## src/rtl/fp_align_pipe.sv

```systemverilog
// ----------------------------------------------------------------------------
// fp_align_pipe
//
// Two-stage operand alignment front end for a floating-point adder.
//   S1: compares the magnitudes of the two operands and swaps them so that the
//       larger one comes first. It also forms the effective exponents, the
//       hidden bits and the exponent difference.
//   S2: shifts the smaller mantissa right by the exponent difference. Every
//       bit shifted out is ORed into a sticky bit at position 0.
// A valid/ready handshake sits on each side. Each stage moves forward when
// the stage after it is empty or is draining, so the pipe accepts one
// operation per cycle while out_ready is high.
//
// Ports
//   clk, rst          rising-edge clock, asynchronous active-high reset
//   flush             synchronous kill of both stages (drops this cycle's input)
//   in_valid/in_ready input handshake
//   in_op, in_rd      funct5 and destination tag, carried through unchanged
//   in_a, in_b        operands {sign, exp, frac}
//   out_valid/out_ready output handshake
//   out_op, out_rd    registered op / tag
//   out_exp           effective exponent of the larger operand
//   out_mant_max      {hidden, frac, 3'b000} of the larger operand
//   out_mant_min      smaller mantissa, aligned, sticky in bit 0
//   out_sign_max      sign of the larger operand (b's sign negated for FSUB)
//   out_sign_xor      sign_a ^ sign_b
//   out_eff_sub       sign_a ^ sign_b ^ (op == FSUB)
//   out_swap          in_b was the larger operand
// ----------------------------------------------------------------------------
module fp_align_pipe #(
    parameter  int EXP_W  = 8,
    parameter  int FRAC_W = 23,
    localparam int W      = 1 + EXP_W + FRAC_W,
    localparam int M      = FRAC_W + 4
) (
    input  logic             clk,
    input  logic             rst,
    input  logic             flush,
    input  logic             in_valid,
    output logic             in_ready,
    input  logic [4:0]       in_op,
    input  logic [4:0]       in_rd,
    input  logic [W-1:0]     in_a,
    input  logic [W-1:0]     in_b,
    output logic             out_valid,
    input  logic             out_ready,
    output logic [4:0]       out_op,
    output logic [4:0]       out_rd,
    output logic [EXP_W-1:0] out_exp,
    output logic [M-1:0]     out_mant_max,
    output logic [M-1:0]     out_mant_min,
    output logic             out_sign_max,
    output logic             out_sign_xor,
    output logic             out_eff_sub,
    output logic             out_swap
);

    localparam logic [4:0] OP_FSUB = 5'b00001;

    typedef struct packed {
        logic [4:0]       op;
        logic [4:0]       rd;
        logic [EXP_W-1:0] exp;
        logic [EXP_W-1:0] diff;
        logic [M-1:0]     mant_max;
        logic [M-1:0]     mant_min;
        logic             sign_max;
        logic             sign_xor;
        logic             eff_sub;
        logic             swap;
    } s1_t;

    typedef struct packed {
        logic [4:0]       op;
        logic [4:0]       rd;
        logic [EXP_W-1:0] exp;
        logic [M-1:0]     mant_max;
        logic [M-1:0]     mant_min;
        logic             sign_max;
        logic             sign_xor;
        logic             eff_sub;
        logic             swap;
    } s2_t;

    logic s1_valid, s2_valid;
    logic advance1, advance2;
    s1_t  s1, s1_next;
    s2_t  s2, s2_next;

    // The handshake is evaluated from the back of the pipe to the front.
    assign advance2 = !s2_valid || out_ready;
    assign advance1 = !s1_valid || advance2;
    assign in_ready = advance1;

    // ------------------------------------------------------------------------
    // S1: magnitude compare, swap, effective exponents, exponent difference
    // ------------------------------------------------------------------------
    logic             swap;
    logic             is_sub;
    logic [W-1:0]     op_max, op_min;
    logic [EXP_W-1:0] exp_max, exp_min, eff_max, eff_min;

    // NOTE: every signal written here gets a value on every path (the defaults
    // come first), so no latches are inferred.
    always_comb begin
        s1_next = '0;
        // Comparing {exp, frac} as one unsigned number orders the magnitudes,
        // because the exponent holds the upper bits. Equal magnitudes keep
        // a as the larger operand.
        swap    = in_b[W-2:0] > in_a[W-2:0];
        is_sub  = (in_op == OP_FSUB);
        op_max  = swap ? in_b : in_a;
        op_min  = swap ? in_a : in_b;
        exp_max = op_max[W-2:FRAC_W];
        exp_min = op_min[W-2:FRAC_W];
        // Subnormals use exponent 1 and have no hidden bit.
        eff_max = (exp_max == '0) ? EXP_W'(1) : exp_max;
        eff_min = (exp_min == '0) ? EXP_W'(1) : exp_min;

        s1_next.op       = in_op;
        s1_next.rd       = in_rd;
        s1_next.exp      = eff_max;
        s1_next.diff     = eff_max - eff_min;  // never negative after the swap
        s1_next.mant_max = {|exp_max, op_max[FRAC_W-1:0], 3'b000};
        s1_next.mant_min = {|exp_min, op_min[FRAC_W-1:0], 3'b000};
        // When b is the larger operand its sign is the one that counts, and
        // FSUB negates b.
        s1_next.sign_max = swap ? (in_b[W-1] ^ is_sub) : in_a[W-1];
        s1_next.sign_xor = in_a[W-1] ^ in_b[W-1];
        s1_next.eff_sub  = in_a[W-1] ^ in_b[W-1] ^ is_sub;
        s1_next.swap     = swap;
    end

    // ------------------------------------------------------------------------
    // S2: alignment shift with sticky collection
    // ------------------------------------------------------------------------
    logic [2*M-1:0] shift_ext;
    logic [31:0]    diff_wide;

    always_comb begin
        s2_next   = '0;
        // Zeros are appended below the mantissa so that the bits shifted out
        // land in the lower half, where they can be ORed into the sticky bit.
        shift_ext = {s1.mant_min, {M{1'b0}}} >> s1.diff;
        diff_wide = 32'(s1.diff);

        s2_next.op       = s1.op;
        s2_next.rd       = s1.rd;
        s2_next.exp      = s1.exp;
        s2_next.mant_max = s1.mant_max;
        s2_next.sign_max = s1.sign_max;
        s2_next.sign_xor = s1.sign_xor;
        s2_next.eff_sub  = s1.eff_sub;
        s2_next.swap     = s1.swap;
        // A shift of M or more leaves only the sticky bit. This case is
        // handled on its own because the extended vector is only 2*M bits
        // wide and would also drop the sticky bit.
        if (diff_wide >= 32'(M)) begin
            s2_next.mant_min = {{(M-1){1'b0}}, |s1.mant_min};
        end else begin
            s2_next.mant_min = {shift_ext[2*M-1:M+1],
                                shift_ext[M] | (|shift_ext[M-1:0])};
        end
    end

    // ------------------------------------------------------------------------
    // Pipeline registers
    // ------------------------------------------------------------------------
    // NOTE: sequential state uses non-blocking assignments only. Then every
    // register samples the values that were present before the edge.
    // NOTE: the data registers are reset along with the valid bits, so that
    // all outputs read as zero during reset.
    always_ff @(posedge clk or posedge rst) begin
        if (rst) begin
            s1_valid <= 1'b0;
            s2_valid <= 1'b0;
            s1       <= '0;
            s2       <= '0;
        end else if (flush) begin
            // Flush wins over every transfer. The data registers keep their
            // values, but nothing is marked valid.
            s1_valid <= 1'b0;
            s2_valid <= 1'b0;
        end else begin
            if (advance1) begin
                s1_valid <= in_valid;
            end
            if (advance2) begin
                s2_valid <= s1_valid;
            end
            if (advance1 && in_valid) begin
                s1 <= s1_next;
            end
            if (advance2 && s1_valid) begin
                s2 <= s2_next;
            end
        end
    end

    assign out_valid    = s2_valid;
    assign out_op       = s2.op;
    assign out_rd       = s2.rd;
    assign out_exp      = s2.exp;
    assign out_mant_max = s2.mant_max;
    assign out_mant_min = s2.mant_min;
    assign out_sign_max = s2.sign_max;
    assign out_sign_xor = s2.sign_xor;
    assign out_eff_sub  = s2.eff_sub;
    assign out_swap     = s2.swap;

endmodule
```

## config.mk

```make
export PLATFORM = asap7
export DESIGN_NAME = fp_align_pipe
export DESIGN_NICKNAME = d
export VERILOG_FILES = /design/src/rtl/fp_align_pipe.sv
export SDC_FILE = /design/constraint.sdc
export NUM_CORES = 1
export LEC_CHECK = 0
export ABC_AREA = 1
export BUFFER_PORTS_ARGS = -buffer_cell BUFx4_ASAP7_75t_R
export CAP_MARGIN = 5
export CORE_ASPECT_RATIO = 1.1
export CORE_MARGIN = 0.5
export CORE_UTILIZATION = 30
export CORNER = BC
export DETAILED_ROUTE_END_ITERATION = 10
export HOLD_SLACK_MARGIN = 5.0
export MAX_ROUTING_LAYER = M5
export SETUP_SLACK_MARGIN = 40.0
export SLEW_MARGIN = 20
export SYNTH_ARGS = -nofsm -noshare
export SYNTH_HDL_FRONTEND = slang
export SYNTH_SLANG_ARGS = --single-unit
```

## constraint.sdc

```tcl
# times in ps, capacitances in fF
create_clock -name clk -period 560 [get_ports clk]
set_input_delay 84 -clock clk [delete_from_list [all_inputs] [get_ports clk]]
set_output_delay 84 -clock clk [all_outputs]
set_load 5 [all_outputs]
```

==> results.toml <==
[worst_setup_path]
worstPathMaxFanout = 25
critical_path.max_stage_delay_ps = 99
required_ps = 612
cp_top_family = "simple AND/OR/NAND/NOR gates"
crit_buf_inv = 2
cp-end-kind = "register"
cp_common_cell = "AOI21x1"
cp.arrival_ps = 454
slowest_stage = "INVx1"
crit_path_start_kind = "register"
rrSetupSlack_ps = 158
crit_chain = "INVx1, OR2x2, INVx1, OA21x2, AND2x2, AOI21x1, NAND2x1, NAND2x1, NOR2x1, AO21x1, OR4x1, NOR2x1, AOI21x1, OAI21x1, AOI21x1"
crit_type = "reg2reg"

[routing]
firstDrtPassIters = 3
drt_iter0_drc = 273
drc = 0
vias_per_cell = 6.55
finalWirelength_um = 3590
postRouteAntennaNets = 0
vias = 11870
wire_per_inst_um = 1.98

[place]
portBuffers = 153
globalplace.congestion = 0.600
hpwl_um = 2880

[clock_tree]
clkSinkCount = 153
clock_latency_ps = 65
post-cts-setup-buffer-count = 0
ctsResizeCount = 0
cts-root-buf = "BUFx8"
h-tree-depth = 4
cts_tree = "built"
cts_buffers = 17
cts_buffer_depth = 2
clkSlewWorstSetupHoldPaths_ps = 11
hold_buffers = 0

[yosys]
synthArstFlopShare_pct = 100
synthAdderAreaFrac_pct = 0
synth_cell_types = 35
synth_top_cell_by_area = "DFFASRHQNx1"
netlist_instances = 1355
ys_ff_latch = 153
synth-xor-area-share_pct = 4.23
yosysWarnings = 1
seq_area_frac_synth_pct = 35.3
synth_compound_area_share_pct = 26.9
ys_top_cells_by_area = "DFFASRHQNx1 (35%), AO21x1 (11%), NOR2x1 (9.2%)"
synthFlopType = "DFFASRHQNx1"
synth-simple-area-share_pct = 24.1
syn_area_per_cell_um2 = 0.121
synth_area_um2 = 164
synth_top_area_share_pct = 35.3
synth_comb_area_leader = "compound AO/OA/AOI/OAI gates"

[floorplan]
die_x_um = 23.3
io_pins = 157
start_util_pct = 30.4
die_h_um = 25.5
rows = 90
core_um2 = 541
dieArea_um2 = 595

[grt]
gr-usage-all-layers_pct = 9.72
grt_first_pass_wirelength_um = 5620
overflow = 0
grt_pass1_vias = 10880
grt_max_degree = 108

[pwr]
seq_power_share_pct = 27.1
p_leak_nw = 100
pwr-share-comb_pct = 45.3
powerDensity_mw_per_mm2 = 9840
pwr-share-clk_pct = 27.5
switching_share_pct = 40.1
max-vdd-ir-drop_mv = 2.96
switchingPower_uw = 776
intPower_mw = 1.16

[timing]
rsz0062_at_grt = "no"
finClkSkew_ps = 9.58
fmax_mhz = 2490
finalMaxSlewViolations = 0
final-setup-viol-count = 0
worst_slew_pin_slew_ps = 203
timing.final.crit_share_pct = 71.8
whs_ps = 39.4
finalWorstPathRequiredPeriod_ps = 402
fin_setup_tns_ps = 0
finalHoldViolations = 0
relSlewSlack_pct = 36.5

[finish]
insertedDiodeCount = 0
fin_nets = 1697
syn_to_final_growth_pct = 19.8
drive_gt1_share_pct = 21.9
n_fill_cell = 2656

[worst_hold_path]
hold_path.class = "reg2reg"

[flow_run]
cap_violations = 0

[status]
status = "complete, no violations"
==> layout by cell type (no fill, tap or decap), drive strengths merged <==
cell type,Yosys,layout
BUF,78,186
OR2,12,12
NAND3,1,1
AO22,3,3
INV,204,207
AO21,212,212
OAI21,102,102
AO32,23,23
AOI22,1,1
NOR2,176,176
OR4,5,5
CKINVDC,0,11
XNOR2,24,24
DFFASRHQN,153,153
AND4,6,6
XOR2,19,19
AND2,52,52
OA21,37,37
AOI21,50,50
NOR3,3,3
OAI22,4,4
OR5,1,1
AO221,1,1
AND5,5,5
NAND2,159,159
AND3,20,20
TIEHI,1,153
OA211,2,2
TIELO,1,3
==> synth_stat cells, types with 12 or more instances <==
master / instances
AO32x1: 23
NAND2x1: 154
OR2x2: 12
XOR2x2: 19
AOI21x1: 50
XNOR2x2: 21
BUFx2: 68
NOR2x1: 172
OAI21x1: 102
DFFASRHQNx1: 153
AND2x2: 52
OA21x2: 37
AO21x1: 212
INVx1: 202
AND3x1: 20
==> power by group through the flow <==
stage | Clock [mW] | Sequential, mW | Combinational [mW]
after floorplan | 0 | 0.522 | 0.707
after global placement | 0 | 0.532 | 0.873
after detailed placement | 0 | 0.533 | 0.879
after CTS | 0.541 | 0.526 | 0.880
after global routing | 0.554 | 0.530 | 0.917
final | 0.533 | 0.525 | 0.877
==> final cells by class <==
type	count	area, µm²	share of cell area, %
Sequential cell	153	58.0	29.5
Clock buffer	18	5.54	2.82
Inverter	204	9.00	4.57
Multi-Input combinational cell	918	90.9	46.2
Tie cell	156	6.82	3.47
Tap cell	180	5.25	2.67
Clock inverter	14	3.97	2.02
Timing Repair Buffer	168	17.2	8.77
==> registers in the layout (all words and copies together), names as in the netlist, 5 cells and up <==
register	cells
diff_wide	8
out_exp	8
out_mant_max	24
out_mant_min	27
out_op	5
out_rd	5
s1	70
==> metrics by stage <==
stage	total power [mW]	util (%)	setup slack, ps	std cells	area (µm²)
2_1_floorplan	1.23	-	181	1509	171
3_3_place_gp	1.41	34.6	112	1778	187
3_5_place_dp	1.41	34.6	109	1779	187
4_1_cts	1.95	36.4	158	1811	197
5_1_grt	2.00	36.4	145	1811	197
6_report	1.94	36.4	158	1811	197
==> final timing paths <==
check                                    startpoint                          end  cells after the start
max                        diff_wide[7]$_DFFE_PP0P_  out_mant_min[0]$_DFFE_PP0P_                     15
min                              s1[36]$_DFFE_PP0P_           s1[36]$_DFFE_PP0P_                      1
max reg2reg                diff_wide[7]$_DFFE_PP0P_  out_mant_min[0]$_DFFE_PP0P_                     15
min reg2reg                      s1[36]$_DFFE_PP0P_           s1[36]$_DFFE_PP0P_                      1
max in group asynchronous                       rst           s1[45]$_DFFE_PP0P_                      3
min in group asynchronous                       rst     out_sign_xor$_DFFE_PP0P_                      2
==> kinds of logic (layout without fill, tap and decap cells) <==
| logic type | after synthesis | after routing |
|---|---|---|
| flip-flops | 153 | 153 |
| AND/OR/NAND/NOR | 440 | 440 |
| AO/OA/AOI/OAI | 435 | 435 |
| buffers and inverters | 282 | 404 |
| XOR/XNOR | 43 | 43 |
| other | 2 | 156 |
==> routing by layer <==
| metal | global-route usage [%] | share of wire (%) | wire length, µm | vias to the layer above |
|---|---|---|---|---|
| M7 | - | 0 | 0 | - |
| M4 | 1.73 | 5.8 | 209 | 110 |
| M3 | 14.5 | 48 | 1720 | 487 |
| M6 | - | 0 | 0 | 0 |
| M5 | 2.15 | 3.1 | 112 | 0 |
| M1 | - | - | - | 4716 |
| M2 | 18.2 | 43 | 1550 | 6557 |
No activity file was read; power rests on OpenSTA's default activity.
